## config.mk

```make
export PLATFORM = asap7
export DESIGN_NAME = inspeccion_scheduler
export DESIGN_NICKNAME = d
export VERILOG_FILES = /design/src/rtl/inspeccion_pkg.sv /design/src/rtl/rr_arbiter.sv /design/src/rtl/inspeccion_scheduler.sv
export SDC_FILE = /design/constraint.sdc
export NUM_CORES = 1
export LEC_CHECK = 0
export ABC_CLOCK_PERIOD_IN_PS = 310
export BUFFER_PORTS_ARGS = -buffer_cell BUFx4_ASAP7_75t_R
export CAP_MARGIN = 20
export CORE_UTILIZATION = 30
export CORNER = TC
export CTS_BUF_LIST = BUFx16f_ASAP7_75t_R
export CTS_CLUSTER_DIAMETER = 5
export DETAILED_ROUTE_END_ITERATION = 7
export PLACE_DENSITY = 0.56
export SYNTH_ARGS = -nofsm -noshare
export SYNTH_HDL_FRONTEND = slang
export SYNTH_SLANG_ARGS = --single-unit
export TNS_END_PERCENT = 100
```

## constraint.sdc

```tcl
# times in ps, capacitances in fF
create_clock -name clk -period 310 [get_ports clk]
set_input_delay 31 -clock clk [delete_from_list [all_inputs] [get_ports clk]]
set_output_delay 31 -clock clk [all_outputs]
set_load 1 [all_outputs]
```

## src/rtl/inspeccion_pkg.sv

```systemverilog
// Shared constants for the inspection-station scheduler.
//   State encodings for the scheduler FSM, plus the 2-bit result codes. The result
//   codes use the same encoding as the station's Mealy protocol side, so values can
//   be passed between the two without translation.
package inspeccion_pkg;

  localparam logic [2:0] ST_IDLE    = 3'd0;
  localparam logic [2:0] ST_SETTLE  = 3'd1;
  localparam logic [2:0] ST_INSPECT = 3'd2;
  localparam logic [2:0] ST_RESULT  = 3'd3;
  localparam logic [2:0] ST_RELEASE = 3'd4;

  localparam logic [1:0] RES_NONE    = 2'b00;
  localparam logic [1:0] RES_PASS    = 2'b01;
  localparam logic [1:0] RES_FAIL    = 2'b10;
  localparam logic [1:0] RES_TIMEOUT = 2'b11;

endpackage

```

## src/rtl/rr_arbiter.sv

```systemverilog
// Combinational round-robin picker.
//   req         in   N   request vector
//   ptr         in   PW  lane with highest priority this round
//   grant       out  N   one-hot grant (0 when no request)
//   grant_idx   out  PW  index of the granted lane
//   grant_valid out  1   at least one request present
module rr_arbiter #(
  parameter int N  = 4,
  parameter int PW = (N > 1) ? $clog2(N) : 1
) (
  input  logic [N-1:0]  req,
  input  logic [PW-1:0] ptr,
  output logic [N-1:0]  grant,
  output logic [PW-1:0] grant_idx,
  output logic          grant_valid
);

  logic [PW:0]   sum;
  logic [PW-1:0] idx;

  // Scan offsets from the far end back towards ptr so the closest requester at or
  // after ptr is the last one written and therefore wins.
  always_comb begin
    grant       = '0;
    grant_idx   = '0;
    grant_valid = 1'b0;
    sum         = '0;
    idx         = '0;
    for (int i = N - 1; i >= 0; i--) begin
      sum = {1'b0, ptr} + (PW + 1)'(i);
      if (sum >= (PW + 1)'(N)) sum = sum - (PW + 1)'(N);
      idx = sum[PW-1:0];
      if (req[idx]) begin
        grant       = '0;
        grant[idx]  = 1'b1;
        grant_idx   = idx;
        grant_valid = 1'b1;
      end
    end
  end

endmodule

```

## src/rtl/inspeccion_scheduler.sv

```systemverilog
// Shares one inspection station among N_LANES conveyor lanes.
//   Round-robin lane grant, part-settle delay, one-cycle start pulse to the station,
//   done wait with timeout, result classification and saturating pass/fail tallies.
// Ports:
//   clk, rst (async, active-low)
//   enable        new grants allowed (an in-flight job always completes)
//   lane_req      level request per lane (part present)
//   insp_done/insp_pass  station verdict pulse
//   clr_err       clears the sticky timeout flag
//   lane_grant    one-hot, held for the whole job
//   insp_start    one-cycle start pulse to the station
//   result_valid/result_code  one-cycle classified result
//   lane_release  granted lane may move its part out
//   pass_cnt, fail_cnt, err_timeout, busy
//
// state      | meaning
// -----------+--------------------------------------------------------------
// ST_IDLE    | no job; grant the next requesting lane when enabled
// ST_SETTLE  | part settling for SETTLE_CYC cycles; request drop aborts
// ST_INSPECT | start pulsed on first cycle; wait done or TIMEOUT_CYC cycles
// ST_RESULT  | one cycle: publish result, update tallies and error flag
// ST_RELEASE | hold grant until the granted lane drops its request
module inspeccion_scheduler
  import inspeccion_pkg::*;
#(
  parameter int N_LANES     = 4,
  parameter int SETTLE_CYC  = 3,
  parameter int TIMEOUT_CYC = 15,
  parameter int CNT_W       = 8
) (
  input  logic               clk,
  input  logic               rst,
  input  logic               enable,
  input  logic [N_LANES-1:0] lane_req,
  input  logic               insp_done,
  input  logic               insp_pass,
  input  logic               clr_err,
  output logic [N_LANES-1:0] lane_grant,
  output logic               insp_start,
  output logic               result_valid,
  output logic [1:0]         result_code,
  output logic               lane_release,
  output logic [CNT_W-1:0]   pass_cnt,
  output logic [CNT_W-1:0]   fail_cnt,
  output logic               err_timeout,
  output logic               busy
);

  localparam int PW   = (N_LANES > 1) ? $clog2(N_LANES) : 1;
  localparam int TMAX = (SETTLE_CYC > TIMEOUT_CYC) ? SETTLE_CYC : TIMEOUT_CYC;
  localparam int TW   = $clog2(TMAX + 1);

  localparam logic [TW-1:0]    SETTLE_LD  = TW'(SETTLE_CYC - 1);
  localparam logic [TW-1:0]    TIMEOUT_LD = TW'(TIMEOUT_CYC - 1);
  localparam logic [PW-1:0]    LAST_LANE  = PW'(N_LANES - 1);
  localparam logic [CNT_W-1:0] CNT_MAX    = '1;

  logic [2:0]         state_q, state_d;
  logic [N_LANES-1:0] grant_q, grant_d;
  logic [PW-1:0]      gidx_q,  gidx_d;
  logic [PW-1:0]      ptr_q,   ptr_d;
  logic [TW-1:0]      tmr_q,   tmr_d;
  logic [1:0]         code_q,  code_d;
  logic [CNT_W-1:0]   pass_q,  pass_d;
  logic [CNT_W-1:0]   fail_q,  fail_d;
  logic               err_q,   err_d;

  logic [N_LANES-1:0] arb_grant;
  logic [PW-1:0]      arb_idx;
  logic               arb_valid;
  logic               granted_req;
  logic               err_set;
  logic [PW-1:0]      ptr_after;

  rr_arbiter #(.N(N_LANES), .PW(PW)) u_arb (
    .req         (lane_req),
    .ptr         (ptr_q),
    .grant       (arb_grant),
    .grant_idx   (arb_idx),
    .grant_valid (arb_valid)
  );

  assign granted_req  = lane_req[gidx_q];
  assign ptr_after    = (gidx_q == LAST_LANE) ? '0 : gidx_q + 1'b1;

  assign lane_grant   = grant_q;
  assign busy         = (state_q != ST_IDLE);
  // The timer is freshly loaded on INSPECT entry, so the load value marks cycle one.
  assign insp_start   = (state_q == ST_INSPECT) && (tmr_q == TIMEOUT_LD);
  assign result_valid = (state_q == ST_RESULT);
  assign result_code  = result_valid ? code_q : RES_NONE;
  assign lane_release = (state_q == ST_RELEASE) && granted_req;
  assign pass_cnt     = pass_q;
  assign fail_cnt     = fail_q;
  assign err_timeout  = err_q;

  always_comb begin
    state_d = state_q;
    grant_d = grant_q;
    gidx_d  = gidx_q;
    ptr_d   = ptr_q;
    tmr_d   = tmr_q;
    code_d  = code_q;
    pass_d  = pass_q;
    fail_d  = fail_q;
    err_set = 1'b0;

    case (state_q)
      ST_IDLE: begin
        if (enable && arb_valid) begin
          state_d = ST_SETTLE;
          grant_d = arb_grant;
          gidx_d  = arb_idx;
          tmr_d   = SETTLE_LD;
        end
      end
      ST_SETTLE: begin
        if (!granted_req) begin
          state_d = ST_IDLE;
          grant_d = '0;
          ptr_d   = ptr_after;
        end else if (tmr_q == '0) begin
          state_d = ST_INSPECT;
          tmr_d   = TIMEOUT_LD;
        end else begin
          tmr_d = tmr_q - 1'b1;
        end
      end
      ST_INSPECT: begin
        // done is checked first so a verdict on the expiry cycle still counts
        if (insp_done) begin
          state_d = ST_RESULT;
          code_d  = insp_pass ? RES_PASS : RES_FAIL;
        end else if (tmr_q == '0) begin
          state_d = ST_RESULT;
          code_d  = RES_TIMEOUT;
        end else begin
          tmr_d = tmr_q - 1'b1;
        end
      end
      ST_RESULT: begin
        state_d = ST_RELEASE;
        if (code_q == RES_PASS) begin
          if (pass_q != CNT_MAX) pass_d = pass_q + 1'b1;
        end else begin
          if (fail_q != CNT_MAX) fail_d = fail_q + 1'b1;
        end
        err_set = (code_q == RES_TIMEOUT);
      end
      ST_RELEASE: begin
        if (!granted_req) begin
          state_d = ST_IDLE;
          grant_d = '0;
          ptr_d   = ptr_after;
        end
      end
      default: begin
        state_d = ST_IDLE;
        grant_d = '0;
      end
    endcase

    err_d = err_set ? 1'b1 : (clr_err ? 1'b0 : err_q);
  end

  always_ff @(posedge clk or negedge rst) begin
    if (!rst) begin
      state_q <= ST_IDLE;
      grant_q <= '0;
      gidx_q  <= '0;
      ptr_q   <= '0;
      tmr_q   <= '0;
      code_q  <= RES_NONE;
      pass_q  <= '0;
      fail_q  <= '0;
      err_q   <= 1'b0;
    end else begin
      state_q <= state_d;
      grant_q <= grant_d;
      gidx_q  <= gidx_d;
      ptr_q   <= ptr_d;
      tmr_q   <= tmr_d;
      code_q  <= code_d;
      pass_q  <= pass_d;
      fail_q  <= fail_d;
      err_q   <= err_d;
    end
  end

endmodule
```

==> flow_summary_export.csv, run 1 <==
group,metric,value,unit
run_status,status,"finished, final reports clean",
sta,worst_slew_pin_slew,85.21,ps
floorplanning,fp-row-count,37,
synthesis,syn_inst,225,
layout,n_fill_cell,533,
clocking,cts-hold-fix-buffers,0,
synthesis,yosys_warnings,1,
sta,setup_tns,0,ps
synthesis,yosys.area.top_type_share,41.33,%
clocking,clk_latency,40,ps
layout,finalNonFillerCells,377,
sta,max_freq,3.365,GHz
setup_path,critical_path_buf_inv_count,3,
drt,vias,2307,
setup_path,reg2reg_depth,7,
pwr,p_int,474.9,uW
sta,worst_hold_slack,7.299,ps
setup_path,rrSetupSlack,16,ps
synthesis,synth_top_area_cell,"DFFASRHQNx1",
setup_path,required,279,ps
floorplanning,dieArea,148.7,um^2
global_route,grt_pass1_vias,2150,
setup_path,path_delay_family,"flip-flops",
setup_path,slowest_stage,"DFFASRHQNx1",
sta,finalHoldViolations,0,
synthesis,ys_ff_latch,34,
setup_path,worstReg2RegEnd,"lane_grant[1]$_DFFE_PN0P_",
layout,final_layout_size_suffix_gt1_share,32.34,%
synthesis,avgSynthCellArea,0.1386,um^2
drt,final_antenna_net_count,0,
worst_hold_path,hold_path_class,"in -> async",
floorplanning,fp.dieW,12.20,um
floorplanning,ios,37,
clocking,htreeDepth,2,
setup_path,path_class,"reg -> out",
flow_run,max_cap_violations,0,
layout,antenna_cells,0,
synthesis,ys_seq_area_share,41.33,%
global_route,grt_pass1_wl,989,um
setup_path,crit_path_start_kind,"flip-flop",
floorplanning,fp.coreArea,101.4,um^2
pwr,power_frac_comb,52.2,%
synthesis,synth_cell_type_count,41,
drt,wl_per_cell,1.637,um
placed_design,dp_hpwl,467.4,um
layout,area_delta_synth_final,28.98,%
setup_path,r2r-start,"gidx_q[1]$_DFFE_PN0P_",
setup_path,cp_max_fo,4,
sta,finalCritPeriodShare,95.85,%
pwr,p_per_area,19040,nW/um^2
drt,dr.pass1.iters,2,
drt,routed_wirelength,617,um
sta,setup_viol,0,
placed_design,dpl.cell_count,366,
placed_design,port_buffers,36,
pwr,power_leakage,0.03132,uW
setup_path,crit_path_end_kind,"primary output",
setup_path,cp_cell_sequence,"BUFx3, NAND2x2, OA211x2, OR5x2, INVx2, BUFx4f",
clocking,cts-buffers-inserted,5,
drt,vias_per_cell,6.119,
sta,period_needed,297.1,ps
clocking,root_buffer,"BUFx16f",
sta,rsz0062_at_grt,"false",
sta,slew_violations,0,
drt,drtIter0Drc,45,
layout,nets,313,
clocking,cts.sinks,34,
pwr,ir_drop,5625,uV
global_route,grtUsageTotal,5.160,%
global_route,grt_start_max_net_pins,35,
synthesis,synth_area,31.19,um^2
floorplanning,fp.dieH,12.20,um
floorplanning,start_util,30.75,%
setup_path,worstPathArrival,266,ps
clocking,cts_tree,"built",
pwr,seq_power_share,25.7,%
sta,slew_headroom,73.37,%
pwr,swShare,38.01,%
placed_design,gp_congestion,0.5599,
synthesis,synth_area_leaders,"DFFASRHQNx1 (41%), INVx1 (6.2%), XNOR2x2 (5.7%), AO21x1 (4.8%), OAI21x1 (4.1%)",
drt,route.detailed.drc,0,
clocking,cts.path.max_buffers,2,
setup_path,critical_path.startpoint,"gidx_q[1]$_DFFE_PN0P_",
sta,final.setup_skew,2.355,ps
clocking,clk_pin_slew,10,ps
setup_path,critPathMaxStageDelay,65,ps
pwr,p_sw,291.2,uW
pwr,p_clk_share,22.1,%
global_route,overflow,0,
[cells by family after synthesis]
group                     share of synthesized area (%)
and+or+nand+nor                                   20.24
AOI/OAI and AO/OA                                 21.08
buffers and inverters                             9.958
DFF                                               41.33
xor gates and xnor gates                          7.246
other                                            0.1403
[cell type report]
class	instances	area [um^2]	area share, %
clock buffer	5	1.604	3.987
multi-input combinational	134	15.15	37.66
inverter	46	2.070	5.147
clock inverter	2	0.1312	0.3262
tap	74	2.158	5.364
timing repair buffer	48	4.739	11.78
tie	34	1.487	3.697
sequential	34	12.89	32.04
[flip-flops by register name (all words and copies together), names as in the netlist]
| register | count |
|---|---|
| err_timeout | 1 |
| tmr_q | 4 |
| pass_cnt | 8 |
| code_q | 2 |
| lane_grant | 4 |
| gidx_q | 2 |
| state_q | 3 |
| fail_cnt | 8 |
| ptr_q | 2 |
[metrics by stage]
| stage | cell area (um^2) | util [%] | power [uW] | setup slack (ps) |
|---|---|---|---|---|
| 2_1_floorplan | 32.63 | - | 511.4 | 33.14 |
| 3_3_place_gp | 38.11 | 37.58 | 588.2 | 32.60 |
| 3_5_place_dp | 38.11 | 37.58 | 589.2 | 27.73 |
| 4_1_cts | 39.93 | 39.38 | 759.7 | 7.084 |
| 5_1_grt | 40.23 | 39.66 | 792.9 | 3.525 |
| 6_report | 40.23 | 39.66 | 766.1 | 12.85 |
[layer usage]
| layer | GRT usage (%) | wire [um] |
|---|---|---|
| M6 | 0 | 0 |
| M2 | 11.57 | 250 |
| M5 | 2.515 | 32 |
| M3 | 9.779 | 299 |
| M4 | 1.550 | 34 |
| M7 | 0 | 0 |
[synth_stat cells]
| cell type | number |
|---|---|
| OR5x1 | 3 |
| AO32x2 | 3 |
| NAND3x2 | 1 |
| INVx2 | 1 |
| BUFx6f | 4 |
| DFFASRHQNx1 | 34 |
| NOR2x1 | 8 |
| TIEHIx1 | 1 |
| BUFx2 | 4 |
| AO22x2 | 1 |
| BUFx3 | 2 |
| NAND3x1 | 1 |
| NOR3x1 | 1 |
| AOI22x1 | 2 |
| INVx1 | 44 |
| AO221x1 | 2 |
| AO22x1 | 2 |
| OA211x2 | 6 |
| AND2x2 | 7 |
| OR5x2 | 1 |
| OR3x1 | 9 |
| AND4x1 | 3 |
| AO31x2 | 1 |
| AND5x1 | 1 |
| OA21x2 | 4 |
| AOI21x1 | 2 |
| AO21x1 | 17 |
| INVx3 | 1 |
| OR4x1 | 9 |
| OR2x2 | 1 |
| AOI211x1 | 1 |
| XOR2x2 | 2 |
| AO32x1 | 4 |
| XNOR2x2 | 11 |
| OAI21x1 | 11 |
| NAND2x1 | 7 |
| AOI221x1 | 1 |
| AND2x4 | 1 |
| XNOR2x1 | 1 |
| NAND2x2 | 1 |
| AND3x1 | 9 |
[cell usage in the layout, fill, tap and decap left out, types with 2 or more instances in the layout]
cell type | Yosys | routed
AND4x1 | 3 | 3
XOR2x2 | 2 | 2
AO22x1 | 2 | 2
BUFx4 | 0 | 35
OR4x1 | 9 | 9
AND3x1 | 9 | 9
AND2x2 | 7 | 7
NAND2x1 | 7 | 7
AOI21x1 | 2 | 2
OR5x1 | 3 | 3
INVx2 | 1 | 3
AO32x1 | 4 | 4
AO221x1 | 2 | 2
OA21x2 | 4 | 4
AO32x2 | 3 | 3
NOR2x1 | 8 | 8
AO21x1 | 17 | 17
OAI21x1 | 11 | 11
DFFASRHQNx1 | 34 | 34
AOI22x1 | 2 | 2
TIEHIx1 | 1 | 34
INVx1 | 44 | 43
XNOR2x2 | 11 | 11
INVx3 | 1 | 2
OR3x1 | 9 | 9
OA211x2 | 6 | 6
BUFx3 | 2 | 12
BUFx16f | 0 | 5
[worst max path at each step]
stage	slack, ps	cells past startpoint	endpoint
after CTS	7	5	lane_release
after floorplan	33	5	lane_grant[0]$_DFFE_PN0P_
after global routing	4	6	lane_release
final	13	6	lane_release
after detailed placement	28	5	lane_grant[1]$_DFFE_PN0P_
after global placement	33	5	lane_grant[1]$_DFFE_PN0P_
[power by group through the flow]
stage | sequential (uW) | combinational [uW] | clock [uW]
final | 197 | 400 | 169
after global routing | 200 | 418 | 175
after CTS | 198 | 391 | 171
after detailed placement | 200 | 389 | 0
after global placement | 200 | 389 | 0
after floorplan | 186 | 326 | 0
[timing repair]
action	in CTS	in global routing
gates resized for setup	0	2
setup buffers	1	3
setup endpoints to repair	1	1
pin swaps	1	3
Power figures use the tool's default switching activity.
==> run 2: changes to the inputs <==
--- a/config.mk
+++ b/config.mk
@@ -5,7 +5,7 @@
 export SDC_FILE = /design/constraint.sdc
 export NUM_CORES = 1
 export LEC_CHECK = 0
-export ABC_CLOCK_PERIOD_IN_PS = 310
+export ABC_CLOCK_PERIOD_IN_PS = 370
 export BUFFER_PORTS_ARGS = -buffer_cell BUFx4_ASAP7_75t_R
 export CAP_MARGIN = 20
 export CORE_UTILIZATION = 30
==> constraint.sdc (replaced) <==
# times in ps, capacitances in fF
create_clock -name clk -period 370 [get_ports clk]
set_input_delay 37 -clock clk [delete_from_list [all_inputs] [get_ports clk]]
set_output_delay 37 -clock clk [all_outputs]
set_load 1 [all_outputs]
==> flow_summary_export.csv, run 2 (synthesis results as in run 1) <==
group,metric,value,unit
clocking,cts_tree,"built",
worst_hold_path,hold_path_class,"in -> async",
run_status,status,"finished, final reports clean",
layout,final_common_cell,"INVx1",
floorplanning,dieArea,148.7,um^2
setup_path,reg2reg_depth,5,
drt,dr_wl_m4,34,um
clocking,clk_latency,40,ps
drt,route.detailed.drc,0,
sta,worst_slack,30.29,ps
pwr,ir_drop,3655,uV
pwr,power_leakage,0.03003,uW
placed_design,dpl.cell_count,360,
setup_path,cp_max_fo,7,
clocking,root_buffer,"BUFx16f",
clocking,clk_pin_slew,11,ps
global_route,grtUsageTotal,4.994,%
layout,finalNonFillerCells,368,
global_route,overflow,0,
setup_path,critical_path.startpoint,"gidx_q[1]$_DFFE_PN0P_",
floorplanning,start_util,30.75,%
layout,area_delta_synth_final,26.32,%
flow_run,max_cap_violations,0,
sta,setup_viol,0,
sta,max_freq,2.944,GHz
floorplanning,fp-row-count,37,
clocking,cts.sinks,34,
setup_path,rrSetupSlack,73,ps
setup_path,r2r-start,"gidx_q[1]$_DFFE_PN0P_",
clocking,cts.path.max_buffers,2,
drt,final_antenna_net_count,0,
sta,worst_slew_pin_slew,97.01,ps
clocking,cts_resized,0,
drt,wl_per_cell,1.622,um
sta,finalCritPeriodShare,91.81,%
setup_path,worstReg2RegEnd,"lane_grant[1]$_DFFE_PN0P_",
setup_path,required,333,ps
floorplanning,fp.dieW,12.20,um
sta,period_needed,339.7,ps
setup_path,crit_path_start_kind,"flip-flop",
placed_design,place_area,37.59,um^2
placed_design,dp_hpwl,454.9,um
floorplanning,fp.coreArea,101.4,um^2
clocking,cts-hold-fix-buffers,0,
layout,nets,303,
setup_path,critPathCapture,"lane_release",
global_route,grt_pass1_wl,969,um
clocking,htreeDepth,2,
sta,slew_headroom,69.68,%
setup_path,worstPathArrival,303,ps
drt,wl_m2,240,um
placed_design,dpl_worst_slack,74.16,ps
pwr,p_per_area,15820,nW/um^2
drt,vias,2255,
layout,final_layout_size_suffix_gt1_share,29.93,%
placed_design,gp_congestion,0.5522,
layout,antenna_cells,0,
sta,slew_violations,0,
global_route,grt_pass1_vias,2073,
placed_design,port_buffers,36,
drt,vias_per_cell,6.128,
layout,design_area,39.40,um^2
drt,dr.pass1.iters,3,
clocking,postCtsSetupBuffers,0,
drt,routed.top_layer,"M5",
floorplanning,fp.dieH,12.20,um
drt,routed_wirelength,597,um
sta,final.setup_skew,2.433,ps
setup_path,path_class,"reg -> out",
drt,drtIter0Drc,96,
global_route,grt_start_max_net_pins,35,
floorplanning,ios,37,
clocking,cts-buffers-inserted,5,
drt,wl_m3,290,um
sta,finalHoldViolations,0,
sta,rsz0062_at_grt,"false",
sta,setup_tns,0,ps
setup_path,crit_path_end_kind,"primary output",
layout,layout_common_cells,"INVx1 (44), BUFx4 (36), DFFASRHQNx1 (34), TIEHIx1 (34), AO21x1 (17)",
## run 2: cell types whose count changed in the layout (fill, tap and decap cells not counted)
cell | previous run | this run
BUFx3 | 12 | 2
BUFx4 | 35 | 36
BUFx4f | 1 | 0
INVx1 | 43 | 44
INVx2 | 3 | 2
INVx3 | 2 | 3
## run 2: area by class of cell
cell class / count / area [um^2]
Tap cell: 74 / 2.158
Tie cell: 34 / 1.487
Sequential cell: 34 / 12.89
Timing Repair Buffer: 38 / 3.849
Inverter: 46 / 2.056
Clock buffer: 5 / 1.604
Fill cell: 499 / 62.02
Multi-Input combinational cell: 134 / 15.15
Clock inverter: 3 / 0.2041
## run 2: how the worst min path moves through the flow
stage | startpoint | endpoint | depth (start not counted)
3_5_place_dp | rst | pass_cnt[6]$_DFFE_PN0P_ | 1
4_1_cts | rst | pass_cnt[6]$_DFFE_PN0P_ | 1
3_3_place_gp | rst | pass_cnt[6]$_DFFE_PN0P_ | 1
6_report | rst | pass_cnt[6]$_DFFE_PN0P_ | 1
5_1_grt | rst | pass_cnt[6]$_DFFE_PN0P_ | 1
2_1_floorplan | rst | code_q[0]$_DFFE_PN0P_ | 0
## run 2: per-stage QoR
stage               util (%)  hold WS [ps]  total power, uW
global route           38.84         12.72            647.2
finish                 38.84         11.09            623.0
CTS                    38.84         12.91            626.2
floorplan                  -         15.84            428.5
detailed placement     37.06         57.08            479.6
global placement       37.06         56.46            477.9
## run 2: power breakdown
part | internal (uW) | switching (uW)
logic | 156 | 141
registers | 131 | 49.9
clock network | 95.9 | 49.3
total | 383 | 240
## run 2: layer usage
layer  up-vias  GRT usage, %
M5           0         2.460
M7           -             0
M2        1254         10.78
M6           0             0
M1         866             -
M3         105         9.820
M4          30         1.470
## run 2: worst max-delay path, stage by stage (launching register included)
cell and delay, ps:
DFFASRHQNx1 87, INVx1 26, AOI211x1 33, OR5x2 75
INVx1 15, BUFx4 25
==> run 3: changes to the inputs <==
--- a/config.mk
+++ b/config.mk
@@ -13,7 +13,6 @@
 export CTS_BUF_LIST = BUFx16f_ASAP7_75t_R
 export CTS_CLUSTER_DIAMETER = 5
 export DETAILED_ROUTE_END_ITERATION = 7
-export PLACE_DENSITY = 0.56
 export SYNTH_ARGS = -nofsm -noshare
 export SYNTH_HDL_FRONTEND = slang
 export SYNTH_SLANG_ARGS = --single-unit
==> flow_summary_export.csv, run 3 (synthesis results as in run 1) <==
group,metric,value,unit
run_status,status,"finished, final reports clean",
layout,n_fill_cell,507,
setup_path,worstPathArrival,303,ps
placed_design,port_buffers,36,
global_route,grtUsageTotal,5.084,%
setup_path,slowest_stage,"DFFASRHQNx1",
clocking,cts.sinks,34,
sta,worst_slack,30.02,ps
placed_design,gp_congestion,0.5167,
pwr,p_per_area,15760,nW/um^2
pwr,p_int,382.9,uW
clocking,cts-buffers-inserted,5,
clocking,clk_latency,40,ps
placed_design,dpl_worst_slack,70.40,ps
drt,wl_per_cell,1.601,um
layout,antenna_cells,0,
pwr,p_clk_share,23.3,%
clocking,cts_resized,0,
drt,vias,2209,
sta,setup_viol,0,
floorplanning,fp.dieH,12.20,um
setup_path,required,333,ps
clocking,cts-hold-fix-buffers,0,
layout,final_common_cell,"INVx1",
pwr,post-layout-total-power,621.0,uW
layout,layout_common_cells,"INVx1 (44), BUFx4 (36), DFFASRHQNx1 (34), TIEHIx1 (34), AO21x1 (17)",
pwr,ir_drop,4526,uV
setup_path,cp_common_cell,"INVx1",
sta,slew_headroom,68.69,%
setup_path,critical_path_buf_inv_count,3,
worst_hold_path,hold_path_class,"in -> async",
setup_path,r2r-start,"gidx_q[1]$_DFFE_PN0P_",
global_route,grt_start_max_net_pins,35,
floorplanning,fp-row-count,37,
floorplanning,fp.coreArea,101.4,um^2
global_route,grt_pass1_wl,990,um
setup_path,cp_max_fo,7,
pwr,power_frac_comb,47.7,%
layout,area_delta_synth_final,26.32,%
setup_path,path_delay_family,"flip-flops",
setup_path,worstReg2RegEnd,"lane_grant[1]$_DFFE_PN0P_",
setup_path,cp_cell_sequence,"INVx1, AOI211x1, OR5x2, INVx1, BUFx4",
drt,route.detailed.drc,0,
floorplanning,fp.dieW,12.20,um
floorplanning,dieArea,148.7,um^2
sta,final.setup_skew,2.791,ps
drt,routed_wirelength,589,um
sta,setup_tns,0,ps
placed_design,dp_hpwl,452.6,um
layout,final_layout_size_suffix_gt1_share,29.93,%
setup_path,critical_path.startpoint,"gidx_q[1]$_DFFE_PN0P_",
flow_run,max_cap_violations,0,
sta,finalCritPeriodShare,91.89,%
global_route,grt_pass1_vias,2054,
setup_path,crit_path_start_kind,"flip-flop",
clocking,clk_pin_slew,11,ps
clocking,postCtsSetupBuffers,0,
clocking,htreeDepth,2,
drt,drtIter0Drc,102,
sta,finalHoldViolations,0,
setup_path,path_class,"reg -> out",
layout,finalNonFillerCells,368,
floorplanning,ios,37,
pwr,p_sw,238.0,uW
pwr,power_leakage,0.03003,uW
setup_path,rrSetupSlack,73,ps
layout,post-route-util,38.84,%
sta,worst_slew_pin_slew,100.2,ps
clocking,cts_tree,"built",
floorplanning,start_util,30.75,%
clocking,root_buffer,"BUFx16f",
global_route,overflow,0,
drt,dr.pass1.iters,4,
sta,rsz0062_at_grt,"false",
setup_path,crit_path_end_kind,"primary output",
clocking,cts.path.max_buffers,2,
setup_path,reg2reg_depth,5,
pwr,seq_power_share,29.0,%
layout,nets,303,
sta,max_freq,2.941,GHz
drt,vias_per_cell,6.003,
setup_path,critPathMaxStageDelay,87,ps
placed_design,dpl.cell_count,360,
sta,period_needed,340.0,ps
sta,slew_violations,0,
drt,final_antenna_net_count,0,
pwr,swShare,38.33,%
==> run 3: how the worst max path moves through the flow <==
stage	end	slack [ps]	depth (start not counted)
after floorplan	lane_grant[0]$_DFFE_PN0P_	93	5
after global placement	lane_release	77	5
after detailed placement	lane_grant[1]$_DFFE_PN0P_	70	5
after CTS	lane_release	28	5
after global routing	lane_release	16	5
final	lane_release	30	5
==> run 3: power by group through the flow <==
stage | sequential (uW) | clock (uW) | combinational (uW)
3_5_place_dp | 182 | 0 | 297
2_1_floorplan | 156 | 0 | 273
3_3_place_gp | 181 | 0 | 296
5_1_grt | 185 | 152 | 312
6_report | 180 | 145 | 296
4_1_cts | 181 | 147 | 297
==> run 3: per-stage QoR <==
stage | instance area, um^2 | hold WS (ps)
floorplan | 32.63 | 15.84
CTS | 39.40 | 13.87
detailed placement | 37.59 | 57.12
global route | 39.40 | 12.83
finish | 39.40 | 12.53
global placement | 37.59 | 56.91
==> run 3: worst register-to-register path: stages, from the launching register on <==
cell         delay (ps)
DFFASRHQNx1          87
INVx1                26
AOI211x1             33
OR5x2                76
NAND3x2              23
AO32x2               34
==> run 3: final cells by class <==
class | instances | area [um^2] | share of cell area (%)
multi-input cells | 134 | 15.15 | 38.45
well taps | 74 | 2.158 | 5.477
clock inverters | 3 | 0.2041 | 0.5181
flip-flops and latches | 34 | 12.89 | 32.72
tie cells | 34 | 1.487 | 3.775
clock buffers | 5 | 1.604 | 4.071
inverters | 46 | 2.056 | 5.218
repair buffers | 38 | 3.849 | 9.771
==> run 3: per-layer routing <==
| layer | global-route usage (%) | vias to the layer above | wire [um] |
|---|---|---|---|
| M3 | 9.369 | 102 | 270 |
| M4 | 2.005 | 23 | 56 |
| M5 | 1.603 | 0 | 15 |
| M6 | 0 | 0 | 0 |
| M1 | - | 867 | - |
| M2 | 12.07 | 1217 | 246 |
| M7 | 0 | - | 0 |
